`config.mk`:
```
export PLATFORM = asap7
export DESIGN_NAME = mem_arbiter_flat
export DESIGN_NICKNAME = d
export VERILOG_FILES = /design/src/rtl/mem_arbiter_pkg.sv /design/src/rtl/mem_arbiter_if.sv /design/src/rtl/mem_arbiter.sv /design/src/flat_wrapper.sv
export SDC_FILE = /design/constraint.sdc
export NUM_CORES = 1
export LEC_CHECK = 0
export BUFFER_PORTS_ARGS = -buffer_cell BUFx2_ASAP7_75t_R
export CAP_MARGIN = 20
export CORE_MARGIN = 1.5
export CORE_UTILIZATION = 44
export CORNER = WC
export DETAILED_ROUTE_END_ITERATION = 8
export GPL_ROUTABILITY_DRIVEN = 0
export PLACE_DENSITY = 0.81
export SYNTH_ARGS = -nofsm -noshare
export SYNTH_HDL_FRONTEND = slang
export SYNTH_SLANG_ARGS = --single-unit
```
`constraint.sdc`:
```
# times in ps, capacitances in fF
create_clock -name clk -period 378 [get_ports clk]
set_input_delay 56.7 -clock clk [delete_from_list [all_inputs] [get_ports clk]]
set_output_delay 56.7 -clock clk [all_outputs]
set_load 5 [all_outputs]
```
`src/rtl/mem_arbiter_pkg.sv`:
```
// Shared types for the instruction/data RAM arbiter.
package mem_arbiter_pkg;

  // Arbiter sequencing: capture a command, let the RAM sample it, return the ack.
  typedef enum logic [1:0] {IDLE, ISSUE, RESP} arb_state_t;

  // Requesting port; also the encoding of the round-robin history bit.
  typedef enum logic {PORT_I, PORT_D} port_t;

endpackage

```
`src/rtl/mem_arbiter_if.sv`:
```
// Bundle of the two CPU request ports and the single-port RAM command bus.
interface mem_arbiter_if #(
  parameter int unsigned ADDR_WIDTH = 14,
  parameter int unsigned DATA_WIDTH = 32
);
  // Instruction-fetch port (read only)
  logic                    i_req;
  logic [ADDR_WIDTH-1:0]   i_addr;
  logic                    i_ack;
  logic [DATA_WIDTH-1:0]   i_rdata;
  // Data port
  logic                    d_req;
  logic                    d_we;
  logic [ADDR_WIDTH-1:0]   d_addr;
  logic [DATA_WIDTH/8-1:0] d_be;
  logic [DATA_WIDTH-1:0]   d_wdata;
  logic                    d_ack;
  logic [DATA_WIDTH-1:0]   d_rdata;
  // RAM command bus
  logic                    ram_en;
  logic [DATA_WIDTH/8-1:0] ram_we;
  logic [ADDR_WIDTH-1:0]   ram_addr;
  logic [DATA_WIDTH-1:0]   ram_wdata;
  logic [DATA_WIDTH-1:0]   ram_rdata;

  // Arbiter side
  modport slave (
    input  i_req, i_addr, d_req, d_we, d_addr, d_be, d_wdata, ram_rdata,
    output i_ack, i_rdata, d_ack, d_rdata, ram_en, ram_we, ram_addr, ram_wdata
  );

  // Requester / RAM side
  modport master (
    output i_req, i_addr, d_req, d_we, d_addr, d_be, d_wdata, ram_rdata,
    input  i_ack, i_rdata, d_ack, d_rdata, ram_en, ram_we, ram_addr, ram_wdata
  );

endinterface

```
`src/rtl/mem_arbiter.sv`:
```
// Round-robin arbiter sharing one synchronous single-port RAM between the
// instruction-fetch and data ports. One access every three cycles; all
// command and ack outputs are registered.
module mem_arbiter
  import mem_arbiter_pkg::*;
#(
  parameter int unsigned ADDR_WIDTH = 14,
  parameter int unsigned DATA_WIDTH = 32
) (
  input  logic         clk,
  input  logic         reset,
  mem_arbiter_if.slave bus
);

  localparam int unsigned BE_WIDTH = DATA_WIDTH / 8;

  arb_state_t            state_q;
  port_t                 last_gnt_q;
  port_t                 pick;
  logic                  ram_en_q;
  logic [BE_WIDTH-1:0]   ram_we_q;
  logic [ADDR_WIDTH-1:0] ram_addr_q;
  logic [DATA_WIDTH-1:0] ram_wdata_q;
  logic                  i_ack_q;
  logic                  d_ack_q;

  // Round-robin pick: a lone requester wins, a tie goes to the port not served last.
  always_comb begin
    pick = PORT_I;
    if (bus.i_req && bus.d_req) begin
      pick = (last_gnt_q == PORT_D) ? PORT_I : PORT_D;
    end else if (bus.d_req) begin
      pick = PORT_D;
    end
  end

  // Access sequencer with registered RAM command and ack outputs.
  always_ff @(posedge clk or negedge reset) begin
    if (!reset) begin
      state_q     <= IDLE;
      last_gnt_q  <= PORT_D;
      ram_en_q    <= 1'b0;
      ram_we_q    <= '0;
      ram_addr_q  <= '0;
      ram_wdata_q <= '0;
      i_ack_q     <= 1'b0;
      d_ack_q     <= 1'b0;
    end else begin
      unique case (state_q)
        IDLE: begin
          if (bus.i_req || bus.d_req) begin
            state_q    <= ISSUE;
            last_gnt_q <= pick;
            ram_en_q   <= 1'b1;
            if (pick == PORT_I) begin
              ram_we_q   <= '0;
              ram_addr_q <= bus.i_addr;
            end else begin
              ram_we_q    <= bus.d_we ? bus.d_be : '0;
              ram_addr_q  <= bus.d_addr;
              ram_wdata_q <= bus.d_wdata;
            end
          end
        end
        ISSUE: begin
          // RAM samples the command at the end of this cycle.
          state_q  <= RESP;
          ram_en_q <= 1'b0;
          ram_we_q <= '0;
          if (last_gnt_q == PORT_I) begin
            i_ack_q <= 1'b1;
          end else begin
            d_ack_q <= 1'b1;
          end
        end
        RESP: begin
          // Requests are not sampled here: they still belong to the access just served.
          state_q <= IDLE;
          i_ack_q <= 1'b0;
          d_ack_q <= 1'b0;
        end
        default: begin
          state_q <= IDLE;
        end
      endcase
    end
  end

  assign bus.ram_en    = ram_en_q;
  assign bus.ram_we    = ram_we_q;
  assign bus.ram_addr  = ram_addr_q;
  assign bus.ram_wdata = ram_wdata_q;
  assign bus.i_ack     = i_ack_q;
  assign bus.d_ack     = d_ack_q;
  // Read data comes straight from the RAM output register; meaningful only with ack.
  assign bus.i_rdata   = bus.ram_rdata;
  assign bus.d_rdata   = bus.ram_rdata;

endmodule

```
`src/flat_wrapper.sv`:
```
// flat-port wrapper written by rule: the top's interface ports become plain ports
module mem_arbiter_flat import mem_arbiter_pkg::*;
#(
  parameter int unsigned ADDR_WIDTH = 14,
  parameter int unsigned DATA_WIDTH = 32
)
  (clk, reset, bus_i_req, bus_i_addr, bus_d_req, bus_d_we, bus_d_addr, bus_d_be, bus_d_wdata, bus_ram_rdata, bus_i_ack, bus_i_rdata, bus_d_ack, bus_d_rdata, bus_ram_en, bus_ram_we, bus_ram_addr, bus_ram_wdata);
  mem_arbiter_if #(.ADDR_WIDTH(ADDR_WIDTH), .DATA_WIDTH(DATA_WIDTH)) bus_i ();
  input  logic clk;
  input  logic reset;
  input wire logic [$bits(bus_i.i_req)-1:0] bus_i_req;
  input wire logic [$bits(bus_i.i_addr)-1:0] bus_i_addr;
  input wire logic [$bits(bus_i.d_req)-1:0] bus_d_req;
  input wire logic [$bits(bus_i.d_we)-1:0] bus_d_we;
  input wire logic [$bits(bus_i.d_addr)-1:0] bus_d_addr;
  input wire logic [$bits(bus_i.d_be)-1:0] bus_d_be;
  input wire logic [$bits(bus_i.d_wdata)-1:0] bus_d_wdata;
  input wire logic [$bits(bus_i.ram_rdata)-1:0] bus_ram_rdata;
  output wire logic [$bits(bus_i.i_ack)-1:0] bus_i_ack;
  output wire logic [$bits(bus_i.i_rdata)-1:0] bus_i_rdata;
  output wire logic [$bits(bus_i.d_ack)-1:0] bus_d_ack;
  output wire logic [$bits(bus_i.d_rdata)-1:0] bus_d_rdata;
  output wire logic [$bits(bus_i.ram_en)-1:0] bus_ram_en;
  output wire logic [$bits(bus_i.ram_we)-1:0] bus_ram_we;
  output wire logic [$bits(bus_i.ram_addr)-1:0] bus_ram_addr;
  output wire logic [$bits(bus_i.ram_wdata)-1:0] bus_ram_wdata;
  assign bus_i.i_req = bus_i_req;
  assign bus_i.i_addr = bus_i_addr;
  assign bus_i.d_req = bus_d_req;
  assign bus_i.d_we = bus_d_we;
  assign bus_i.d_addr = bus_d_addr;
  assign bus_i.d_be = bus_d_be;
  assign bus_i.d_wdata = bus_d_wdata;
  assign bus_i.ram_rdata = bus_ram_rdata;
  assign bus_i_ack = bus_i.i_ack;
  assign bus_i_rdata = bus_i.i_rdata;
  assign bus_d_ack = bus_i.d_ack;
  assign bus_d_rdata = bus_i.d_rdata;
  assign bus_ram_en = bus_i.ram_en;
  assign bus_ram_we = bus_i.ram_we;
  assign bus_ram_addr = bus_i.ram_addr;
  assign bus_ram_wdata = bus_i.ram_wdata;
  mem_arbiter #(.ADDR_WIDTH(ADDR_WIDTH), .DATA_WIDTH(DATA_WIDTH)) u_core (.clk(clk), .reset(reset), .bus(bus_i));
endmodule
```
`asap7_excerpts/config.mk`:
```
# Excerpt of asap7/config.mk
# The design's config.mk overrides what is set with ?=.
export DONT_USE_CELLS          = *x1p*_ASAP7* *xp*_ASAP7*
export DONT_USE_CELLS          += SDF* ICG*
export IO_PLACER_H             ?= M4
export IO_PLACER_V             ?= M5
export PLACE_DENSITY ?= 0.60
export MIN_ROUTING_LAYER       ?= M2
export MIN_CLK_ROUTING_LAYER   ?= M4
export MAX_ROUTING_LAYER       ?= M7
```
`asap7_excerpts/tech.lef`:
```
# Excerpt of asap7/lef/asap7_tech_1x_201209.lef
LAYER M1
  TYPE ROUTING ;
  DIRECTION VERTICAL ;
  PITCH 0.036 ;
  WIDTH 0.018 ;
END M1
LAYER M2
  TYPE ROUTING ;
  DIRECTION HORIZONTAL ;
  WIDTH 0.018 ;
  PITCH 0.045 0.036 ;
END M2
LAYER M3
  TYPE ROUTING ;
  DIRECTION VERTICAL ;
  PITCH 0.036 ;
  WIDTH 0.018 ;
END M3
LAYER M4
  TYPE ROUTING ;
  DIRECTION HORIZONTAL ;
  PITCH 0.048 ;
  WIDTH 0.024 ;
END M4
LAYER M5
  TYPE ROUTING ;
  DIRECTION VERTICAL ;
  PITCH 0.048 ;
  WIDTH 0.024 ;
END M5
LAYER M6
  TYPE ROUTING ;
  DIRECTION HORIZONTAL ;
  PITCH 0.064 ;
  WIDTH 0.032 ;
END M6
LAYER M7
  TYPE ROUTING ;
  DIRECTION VERTICAL ;
  PITCH 0.064 ;
  WIDTH 0.032 ;
  TYPE ROUTING ;
  DIRECTION VERTICAL ;
END M7
# Excerpt of asap7/lef/asap7sc7p5t_28_R_1x_220121a.lef
SITE asap7sc7p5t
  CLASS CORE ;
  SIZE 0.054 BY 0.270 ;
END asap7sc7p5t
```
`asap7_excerpts/setRC.tcl`:
```
# Excerpt of asap7/setRC.tcl
# kohm/um and fF/um, for estimates until the routed wires are extracted.
set_layer_rc -layer M2 -resistance 4.62311E-02 -capacitance 1.84542E-01
set_layer_rc -layer M3 -resistance 3.63251E-02 -capacitance 1.53955E-01
set_layer_rc -layer M4 -resistance 2.03083E-02 -capacitance 1.89434E-01
set_layer_rc -layer M5 -resistance 1.93005E-02 -capacitance 1.71593E-01
set_layer_rc -layer M6 -resistance 1.18619E-02 -capacitance 1.76146E-01
set_layer_rc -layer M7 -resistance 1.25311E-02 -capacitance 1.47030E-01
set_wire_rc -signal -resistance 3.23151E-02 -capacitance 1.73323E-01
set_wire_rc -clock -resistance 5.13971E-02 -capacitance 1.44549E-01
```
`asap7_excerpts/cells.lib`:
```
/* Excerpt of the cell library that the flow read, with its values unchanged. Cells: for some kinds
   of gate, the type with the most instances after synthesis (run 1). It also covers part of the
   worst setup path after synthesis (run 1). Some of that path's arcs have their delay table, with
   only the index points near the path's slews and loads. Where several tables fit an arc's edges,
   the slowest sets its delay; tables that set no delay on this path are left out. Units and nominal
   conditions, the same in each file, are given once. Other cells, attributes and tables are
   omitted. */
/* asap7/lib/NLDM/asap7sc7p5t_AO_RVT_SS_nldm_211120.lib.gz */
library (asap7sc7p5t_AO_RVT_SS_nldm_211120) {
  delay_model : table_lookup;
  capacitive_load_unit (1,ff);
  leakage_power_unit : "1pW";
  time_unit : "1ps";
  voltage_unit : "1V";
  nom_temperature : 100;
  nom_voltage : 0.63;
  operating_conditions (PVT_0P63V_100C) {
    process : 1;
    temperature : 100;
    voltage : 0.63;
  }
  lu_table_template (delay_template_7x7_x1) {
    variable_1 : input_net_transition;
    variable_2 : total_output_net_capacitance;
  }
  cell (AO21x1_ASAP7_75t_R) {
    area : 0.08748;
    pin (Y) {
      direction : output;
      function : "(A1 * A2) + (B)";
      timing () {
        related_pin : "A1";
        timing_sense : positive_unate;
        timing_type : combinational;
        cell_rise (delay_template_7x7_x1) {
          index_1 ("40, 80, 160");
          index_2 ("1.44, 2.88");
          values ( \
            "37.8214, 47.4855", \
            "44.3527, 54.1674", \
            "53.6806, 63.6344" \
          );
        }
      }
    }
    pin (A1) {
      direction : input;
      capacitance : 0.514506;
    }
    pin (A2) {
      direction : input;
      capacitance : 0.528252;
    }
    pin (B) {
      direction : input;
      capacitance : 0.529141;
    }
  }
}
/* asap7/lib/NLDM/asap7sc7p5t_INVBUF_RVT_SS_nldm_220122.lib.gz */
library (asap7sc7p5t_INVBUF_RVT_SS_nldm_211120) {
  lu_table_template (delay_template_7x7_x1) {
    variable_1 : input_net_transition;
    variable_2 : total_output_net_capacitance;
  }
  cell (BUFx2_ASAP7_75t_R) {
    area : 0.0729;
    leakage_power () {
      value : 1885.9;
    }
    pin (Y) {
      direction : output;
      function : "A";
      timing () {
        related_pin : "A";
        timing_sense : positive_unate;
        timing_type : combinational;
        cell_rise (delay_template_7x7_x1) {
          index_1 ("20, 40, 80, 160");
          index_2 ("2.88, 5.76");
          values ( \
            "35.1704, 44.8399", \
            "41.9959, 51.6744", \
            "52.3365, 62.1418", \
            "66.7068, 76.5867" \
          );
        }
      }
    }
    pin (A) {
      direction : input;
      capacitance : 0.5065;
    }
  }
  cell (INVx1_ASAP7_75t_R) {
    area : 0.04374;
    leakage_power () {
      value : 707.158;
    }
    pin (Y) {
      direction : output;
      function : "!A";
      timing () {
        related_pin : "A";
        timing_sense : negative_unate;
        timing_type : combinational;
        cell_rise (delay_template_7x7_x1) {
          index_1 ("20, 40, 80, 160");
          index_2 ("1.44, 2.88");
          values ( \
            "20.0288, 29.3156", \
            "26.8262, 36.9058", \
            "36.0015, 49.924", \
            "47.861, 67.3146" \
          );
        }
      }
    }
    pin (A) {
      direction : input;
      capacitance : 0.578766;
    }
  }
}
/* asap7/lib/NLDM/asap7sc7p5t_OA_RVT_SS_nldm_211120.lib.gz */
library (asap7sc7p5t_OA_RVT_SS_nldm_211120) {
  lu_table_template (delay_template_7x7_x1) {
    variable_1 : input_net_transition;
    variable_2 : total_output_net_capacitance;
  }
  cell (OA22x2_ASAP7_75t_R) {
    area : 0.1458;
    pin (Y) {
      direction : output;
      function : "(A1 * B1) + (A1 * B2) + (A2 * B1) + (A2 * B2)";
      timing () {
        related_pin : "B1";
        timing_sense : positive_unate;
        timing_type : combinational;
        when : "(A1 * !A2 * !B2)";
        cell_rise (delay_template_7x7_x1) {
          index_1 ("10, 20");
          index_2 ("1.44, 2.88");
          values ( \
            "33.4443, 39.2878", \
            "36.1435, 41.977" \
          );
        }
      }
    }
    pin (A1) {
      direction : input;
      capacitance : 0.505509;
    }
    pin (A2) {
      direction : input;
      capacitance : 0.543659;
    }
    pin (B1) {
      direction : input;
      capacitance : 0.46075;
    }
    pin (B2) {
      direction : input;
      capacitance : 0.51334;
    }
  }
}
/* asap7/lib/NLDM/asap7sc7p5t_SEQ_RVT_SS_nldm_220123.lib */
library (asap7sc7p5t_SEQ_RVT_SS_nldm_220123) {
  lu_table_template (delay_template_7x7) {
    variable_1 : input_net_transition;
    variable_2 : total_output_net_capacitance;
  }
  cell (DFFASRHQNx1_ASAP7_75t_R) {
    area : 0.37908;
    leakage_power () {
      value : 4004.39;
    }
    pin (QN) {
      direction : output;
      function : "IQN";
      timing () {
        related_pin : "CLK";
        timing_sense : non_unate;
        timing_type : rising_edge;
        cell_fall (delay_template_7x7) {
          index_1 ("5, 10, 20");
          index_2 ("1.44, 2.88");
          values ( \
            "89.6984, 103.894", \
            "91.5516, 105.75", \
            "95.2297, 109.433" \
          );
        }
      }
    }
    pin (CLK) {
      direction : input;
      capacitance : 0.433982;
    }
    pin (D) {
      direction : input;
      capacitance : 0.527811;
    }
    pin (RESETN) {
      direction : input;
      capacitance : 0.704025;
    }
    pin (SETN) {
      direction : input;
      capacitance : 1.02641;
    }
    ff (IQN,IQNN) {
      clear : "!SETN";
      clocked_on : "CLK";
      next_state : "!D";
      preset : "!RESETN";
    }
  }
}
/* asap7/lib/NLDM/asap7sc7p5t_SIMPLE_RVT_SS_nldm_211120.lib.gz */
library (asap7sc7p5t_SIMPLE_RVT_SS_nldm_211120) {
  lu_table_template (delay_template_7x7_x1) {
    variable_1 : input_net_transition;
    variable_2 : total_output_net_capacitance;
  }
  cell (AND2x2_ASAP7_75t_R) {
    area : 0.08748;
    pin (Y) {
      direction : output;
      function : "(A * B)";
      timing () {
        related_pin : "B";
        timing_sense : positive_unate;
        timing_type : combinational;
        cell_rise (delay_template_7x7_x1) {
          index_1 ("40, 80");
          index_2 ("1.44, 2.88");
          values ( \
            "39.1545, 44.7979", \
            "48.3686, 54.1786" \
          );
        }
      }
    }
    pin (A) {
      direction : input;
      capacitance : 0.447496;
    }
    pin (B) {
      direction : input;
      capacitance : 0.490388;
    }
  }
}
```
======== After elaboration in Yosys (flattened, before gate mapping) ========
Index checks and enable logic that the tools add are counted.
cells by class
  equal/unequal tests ..................... 5
  reduce and logical (&&, ||, !) cells .... 10
  multiplexer cells ....................... 16
operators with widths
  operator                                                                 count
  14-bit two-way mux                                                       1
  4-bit two-way mux                                                        3
  4-bit one-hot mux with 2 select lines                                    1
  2-bit AND reduction                                                      4
  1-bit two-way mux                                                        6
  1-bit one-hot mux with 2 select lines                                    3
  2-bit by 1-bit inequality test with 1-bit output, second input constant  2
  2-bit one-hot mux with 2 select lines                                    1
  2-bit nonzero test                                                       2
  3-bit AND reduction                                                      1
  2-bit by 1-bit == test with 1-bit output, second input constant          1
  2-bit == test, second input constant                                     1
  2-bit logical NOT                                                        1
  2-bit two-way mux                                                        1
  2-bit inequality test, second input constant                             1
  1-bit logical AND                                                        1
  1-bit logical OR                                                         1
word-level totals
  register bits ........................... 56
  output and inout bits ................... 117
  bits of input ports ..................... 101

======== Logic depth before layout (Yosys ltp) ========
Gate-level depths: netlist (run 1).
  depth after elaboration ................. 5
  gate-level depth with buffers ........... 6
  gate-level depth less buffers ........... 4

======== Worst setup path before layout (run 1) ========
No wires, ideal clock.
  path kind ............................... reg-to-reg
  start ................................... reg u_core.last_gnt_q
  end ..................................... reg u_core.ram_addr_q[10] (netlist: u_core.bus.ram_addr[10])
  cell stages (with the launch flop) ...... 6
  slack ................................... 58.1 ps
  data arrival time ....................... 285.3 ps
  period minus slack after synthesis ...... 319.9 ps
  setup time .............................. 34.6 ps
  buffers on the path ..................... 1
  path through ............................ DFFASRHQNx1 > INVx1 > AO21x1 > BUFx2 > AND2x2 > OA22x2
between the ends
  word-level cells in the longest chain between the ends .. 3
ends and longest elaborated chain
  item                    line               RTL
  from (decl)             mem_arbiter.sv:18  port_t last_gnt_q;
  from (signal assigned)  mem_arbiter.sv:53  last_gnt_q <= pick;
  1-bit two-way mux       mem_arbiter.sv:31  pick = (last_gnt_q == PORT_D) ? PORT_I : PORT_D;
  1-bit two-way mux       mem_arbiter.sv:30  if (bus.i_req && bus.d_req) begin
  14-bit two-way mux      mem_arbiter.sv:55  if (pick == PORT_I) begin
  to (signal assigned)    mem_arbiter.sv:57  ram_addr_q <= bus.i_addr;
  to (signal assigned)    mem_arbiter.sv:60  ram_addr_q <= bus.d_addr;
  to (decl)               mem_arbiter.sv:22  logic [ADDR_WIDTH-1:0] ram_addr_q;
No other way between the ends.
A chain may end at the register's enable or synchronous reset.

======== Final worst setup path (run 1) ========
  start ................................... reg u_core.state_q[0]
  end ..................................... reg u_core.ram_addr_q[0] (netlist: u_core.bus.ram_addr[0])
between the ends
  word-level cells in the longest chain between the ends .. 2
ends and longest elaborated chain
  item                                  line               RTL
  from (decl)                           mem_arbiter.sv:17  arb_state_t state_q;
  from (signal assigned)                mem_arbiter.sv:40  state_q <= IDLE;
  from (signal assigned)                mem_arbiter.sv:52  state_q <= ISSUE;
  from (signal assigned)                mem_arbiter.sv:67  state_q <= RESP;
  2-bit logical NOT                     mem_arbiter.sv:49  unique case (state_q)
  2-bit AND reduction (no source line)  n/a
No other way between the ends.

======== Use of the excerpt's cells after synthesis (run 1) ========
instances and area
  cell type         count  area of all instances (sq um)
  BUFx2             71     5.176
  INVx1             57     2.493
  DFFASRHQNx1       56     21.228
  AO21x1            50     4.374
  AND2x2            16     1.400
  OA22x2            14     2.041
  other types (14)  59     5.832
  all cells         323    42.544

======== Cell delays on the worst setup path before layout (run 1) ========
No wires, ideal clock.
start of the path
  path kind ............................... reg-to-reg
  launch clock arrival .................... 0.0 ps
arcs
  cell type    timing arc  transitions   input transition (ps)  fanout  load (fF)  cell delay (ps)
  DFFASRHQNx1  CLK to QN   rise to fall  0.0                    3       1.60       89.4
  INVx1        A to Y      fall to rise  46.5                   4       2.38       35.3
  AO21x1       A1 to Y     rise to rise  44.8                   5       2.47       45.5
  BUFx2        A to Y      rise to rise  41.6                   10      4.90       49.2
  AND2x2       B to Y      rise to rise  40.7                   1       0.46       35.5
  OA22x2       B1 to Y     rise to rise  12.6                   1       0.53       30.4
at the end point
  data arrival time ....................... 285.3 ps
  data required time ...................... 343.4 ps
  slack ................................... 58.1 ps

==> results.toml, run 1 <==
[timing]
finalClockSkew_ps = 10.65
min_period_ps = 354.6
rsz0062_at_grt = "false"
finalSetupTns_ps = 0
max-slew-margin-rel = 0.6085
drv_slew = 0
max_clock_freq_mhz = 2820
hold_viol_final = 0
whs_ps = 11.28
finalCritPeriodShare = 0.9380
max_slew.worst_pin.slew_ps = 125.3
setup-violations-final = 0

[grt]
track_usage = 0.07167
grt_pass1_vias = 3116
grt_max_degree = 26
grt_pass1_wl_um = 1537
overflow = 0

[worst_setup_path]
slowest_delay_ps = 114
path_cells = "NAND2x1 -> AO21x2 -> INVx2 -> OA22x2"
slowest_stage = "DFFASRHQNx1"
critPathCaptureType = "register"
worst-path-max-fanout = 16
startpoint_type = "register"
crit_type = "register to register"
required_ps = 439
crit_arrival_ps = 416

[logic_synthesis]
ys_ff_latch = 56
syn-cell-area_um2 = 42.54
synthCells = 323
syn_area_per_cell_um2 = 0.1317
synth_flop_cell = "DFFASRHQNx1"
ys_seq_area_frac = 0.4990
synth.distinct_cells = 20
synthArstFlopShare = 1.000
yosys_warnings = 1

[worst_hold_path]
hold_class = "primary input to asynchronous set/reset pin"

[pwr]
ir_drop_mv = 3.985
p_clk_frac = 0.102
seqPwrFrac = 0.334
power.switching_uw = 314.5
powerDensity_nw_per_um2 = 13830
internal_power_uw = 434.1
combPwrFrac = 0.564
p_leak_uw = 0.4960
swShare = 0.4198

[drt]
wl_per_cell_um = 1.848
drt_first_pass_iters = 4
drc = 0
vias_per_cell = 5.974
ant_nets = 0
vias = 3262
dr.first_iter.drc_count = 119
routed_wl_um = 1009

[outcome]
status = "complete, no violations"

[clocking]
tritoncts = "built"
clk_latency_ps = 87
root_buffer = "BUFx2"
cts.sinks = 56
cts_setup_buffers = 0
cts_max_level = 2
cts_resized = 0
cts_max_path_buffers = 2
numCtsBuffers = 5
postCtsHoldBufs = 32
clkTransAtPathRegs_ps = 79

[finish]
area_growth_pct = 27.35
antenna_cells = 0
nets = 576
drive_gt1_frac = 0.4601

[floorplanning]
die_y_um = 12.83
start_util = 0.4606
dieWidth_um = 12.83
dieArea_um2 = 164.7
coreArea_um2 = 92.36
io_pins = 218
rows = 35

[flow_run]
maxCapViolCount = 0

[placement]
port_buffers = 121
hpwlAfterDp_um = 762.8
[power by group through the flow]
stage	Clock, uW	Combinational (uW)	Sequential (uW)
3_5_place_dp	0	417	255
3_3_place_gp	0	414	254
6_report	76.7	422	250
4_1_cts	78.6	425	250
2_1_floorplan	0	344	253
5_1_grt	81.7	443	254
[worst paths after layout]
kind,startpoint,slack (ps),depth (start not counted),end
worst max-delay path,u_core.state_q[0],23,4,u_core.bus.ram_addr[0]
worst min-delay path,reset,11,3,u_core.bus.ram_addr[4]
worst max register to register,u_core.state_q[0],23,4,u_core.bus.ram_addr[0]
worst min register to register,u_core.bus.ram_wdata[0],99,2,u_core.bus.ram_wdata[0]
max in group asynchronous,reset,224,4,u_core.bus.ram_wdata[4]
min in group clk,bus_i_addr[10],18,3,u_core.bus.ram_addr[10]
[through the flow]
step | power [uW] | util | worst slack (ps) | instance area, um^2 | std cells
finish | 749.1 | 0.5866 | 23.45 | 54.18 | 546
global route | 778.5 | 0.5866 | 11.20 | 54.18 | 546
CTS | 753.5 | 0.5779 | 24.38 | 53.38 | 535
detailed placement | 672.0 | 0.5424 | 37.78 | 50.10 | 495
global placement | 667.8 | 0.5424 | 42.40 | 50.10 | 495
floorplan | 597.7 | - | 58.06 | 44.95 | 378
[cells in the final DEF, fill, tap and decap left out, drive strengths merged]
| cell type | count |
|---|---|
| OR2 | 1 |
| AND2 | 17 |
| TIEHI | 56 |
| OA21 | 4 |
| AND3 | 31 |
| OA22 | 14 |
| NAND2 | 2 |
| AO32 | 4 |
| DFFASRHQN | 56 |
| INV | 58 |
| BUF | 180 |
| AO21 | 51 |
| AO211 | 1 |
| OR3 | 1 |
[cell usage after synthesis (2+ instances only)]
cell,number,area [um^2]
OA22x2,14,2.041
NAND2x1,2,0.1750
OA21x2,4,0.4082
BUFx4f,2,0.2333
BUFx2,71,5.176
INVx1,57,2.493
DFFASRHQNx1,56,21.23
BUFx6f,5,0.7290
AND3x1,31,2.712
AND2x2,16,1.400
BUFx3,4,0.3499
AO32x1,4,0.4666
AO21x1,50,4.374
[logic make-up (layout without fill, tap and decap cells)]
logic type | after synthesis | after routing | synth area share
AOI/OAI and AO/OA | 74 | 74 | 0.1792
buffers and inverters | 140 | 238 | 0.2125
DFF | 56 | 56 | 0.4990
other | 1 | 56 | 0.001028
and+or+nand+nor | 52 | 52 | 0.1083
[layer usage]
| metal | global-route usage | vias up | wire [um] |
|---|---|---|---|
| M4 | 0.04571 | 158 | 153 |
| M7 | 0 | - | 0 |
| M3 | 0.1302 | 265 | 427 |
| M6 | 0.002640 | 0 | 2 |
| M5 | 0.03182 | 15 | 93 |
| M2 | 0.1467 | 1620 | 331 |
| M1 | - | 1204 | - |
[layout make-up]
type	instances	area, um^2
tie	56	2.449
clock buffer	8	0.9477
fill	478	38.19
multi-input combinational	126	12.23
inverter	58	2.552
sequential	56	21.23
tap	70	2.041
timing repair buffer	172	12.73
[worst max-delay path, delay by kind of cell, from the launching register on]
kind,cells,cell delay (ps)
DFF,1,114
buffers and inverters,1,62
and+or+nand+nor,1,25
AOI/OAI and AO/OA,2,124
[registers in the layout (all words and copies together) (netlist names)]
register,cells
u_core.last_gnt_q,1
u_core.bus.ram_wdata,32
u_core.bus.ram_we,4
u_core.bus.ram_en,1
u_core.bus.ram_addr,14
u_core.bus.i_ack,1
u_core.state_q,2
u_core.bus.d_ack,1
Power figures use the tool's default switching activity.
==> run 2: changes to the inputs <==
Settings changed: CORE_ASPECT_RATIO set to 0.9.
==> results.toml, run 2 (synthesis results as in run 1) <==
[floorplanning]
io_pins = 218
dieWidth_um = 13.37
dieArea_um2 = 164.8
die_y_um = 12.33
start_util = 0.4493
coreArea_um2 = 94.68
rows = 34

[clocking]
numCtsBuffers = 5
cts.sinks = 56
cts_resized = 0
root_buffer = "BUFx2"
clk_latency_ps = 89
cts_max_path_buffers = 2
clkTransAtPathRegs_ps = 78
cts_max_level = 2
tritoncts = "built"

[drt]
routed_wl_um = 985
drc = 0
vias_per_cell = 5.989
wl_per_cell_um = 1.814
ant_nets = 0
drt_first_pass_iters = 4
vias = 3252
dr.first_iter.drc_count = 105

[placement]
port_buffers = 121
hpwlAfterDp_um = 747.8

[finish]
fin_util = 0.5687
area_growth_pct = 26.56
final_cell_mix = "169 x BUFx2, 57 x INVx1, 56 x DFFASRHQNx1, 56 x TIEHIx1, 50 x AO21x1"
largest_reg_flops = 32
nets = 575
layout_commonest_cell = "BUFx2"
nFillCells = 476
drive_gt1_frac = 0.4589
antenna_cells = 0

[worst_setup_path]
critPathCaptureType = "register"
timing.rr.start = "u_core.last_gnt_q"
worst-path-max-fanout = 14
required_ps = 441
startpoint = "u_core.last_gnt_q"
rr_worst_depth = 4
startpoint_type = "register"
reg2reg_to = "u_core.bus.ram_addr[13]"
crit_arrival_ps = 427
crit_type = "register to register"
worstSetupEndpoint = "u_core.bus.ram_addr[13]"
r2r_slack_ps = 14

[outcome]
status = "complete, no violations"

[grt]
grt_max_degree = 34
overflow = 0
track_usage = 0.06810
grt_pass1_vias = 2920
grt_pass1_wl_um = 1466

[pwr]
powerDensity_nw_per_um2 = 13740
p_leak_uw = 0.4901
ir_drop_mv = 5.859

[timing]
min_period_ps = 364.2
finalSetupTns_ps = 0
hold_viol_final = 0
setup-violations-final = 0
finalClockSkew_ps = 12.13
max_clock_freq_mhz = 2746
max-slew-margin-rel = 0.4936
drv_slew = 0
finalCritPeriodShare = 0.9635
max_slew.worst_pin.slew_ps = 162.0
rsz0062_at_grt = "false"

[worst_hold_path]
hold_class = "primary input to register"

[flow_run]
maxCapViolCount = 0
run 2: cell types whose count changed in the layout (fill, tap and decap cells not counted):
cell    before  now
BUFx2      170  169
BUFx6f       1    2
INVx4        0    1
BUFx5        1    0
BUFx3        5    6
BUFx10       2    0
run 2: cell type report:
type                       count  area (um^2)  area share
clock buffer                   7       0.6124     0.01137
clock inverter                 1      0.08748    0.001625
inverter                      58        2.552     0.04739
multi-input combinational    126        12.23      0.2272
sequential                    56        21.23      0.3943
tap                           68        1.983     0.03683
tie                           56        2.449     0.04549
timing repair buffer         171        12.70      0.2359
run 2: how the worst min path moves through the flow:
stage / end / depth (start not counted) / slack (ps) / start
5_1_grt: u_core.bus.ram_wdata[3] / 3 / 3 / bus_d_wdata[3]
2_1_floorplan: u_core.last_gnt_q / 0 / 14 / reset
3_5_place_dp: u_core.bus.ram_wdata[5] / 1 / 90 / reset
6_report: u_core.bus.ram_wdata[3] / 3 / 13 / bus_d_wdata[3]
4_1_cts: u_core.bus.ram_wdata[21] / 3 / 0.04 / bus_d_wdata[21]
3_3_place_gp: u_core.bus.ram_wdata[5] / 1 / 88 / reset
run 2: repair_timing:
action | in CTS | in global routing
endpoints found under the hold margin | 40 | 37
setup buffers | 0 | 0
hold buffers | 15 | 26
run 2: routing by layer:
| layer | global-route usage | up-vias | routed length (um) |
|---|---|---|---|
| M7 | 0 | - | 0 |
| M6 | 0.004126 | 0 | 3 |
| M5 | 0.02556 | 28 | 65 |
| M4 | 0.03945 | 126 | 145 |
| M3 | 0.1213 | 279 | 418 |
| M2 | 0.1486 | 1617 | 352 |
| M1 | - | 1202 | - |
run 2: where the power goes:
| group | total (uW) | switching (uW) | leakage [uW] | internal, uW |
|---|---|---|---|---|
| sequential | 249 | 18.8 | 0.133 | 230 |
| combinational | 428 | 257 | 0.347 | 171 |
| clock | 62.6 | 41.7 | 0.0104 | 20.9 |
| total | 740 | 317 | 0.490 | 422 |
run 2: through the flow:
step                total power, uW  setup WS [ps]  area, um^2  hold WS (ps)  cells
floorplan                     597.7          58.06       44.95         13.86    378
global placement              672.1          37.56       50.16         87.70    494
detailed placement            676.7          30.38       50.16         90.48    494
CTS                           740.5          16.64       51.95       0.03544    517
global route                  767.7          3.411       53.84         2.733    543
finish                        739.9          13.78       53.84         13.49    543
run 2: worst max-delay path: stages, from the launching register on:
cell and delay, ps:
DFFASRHQNx1 115, INVx1 39, AO21x1 91, AND2x2 56
OA22x2 33
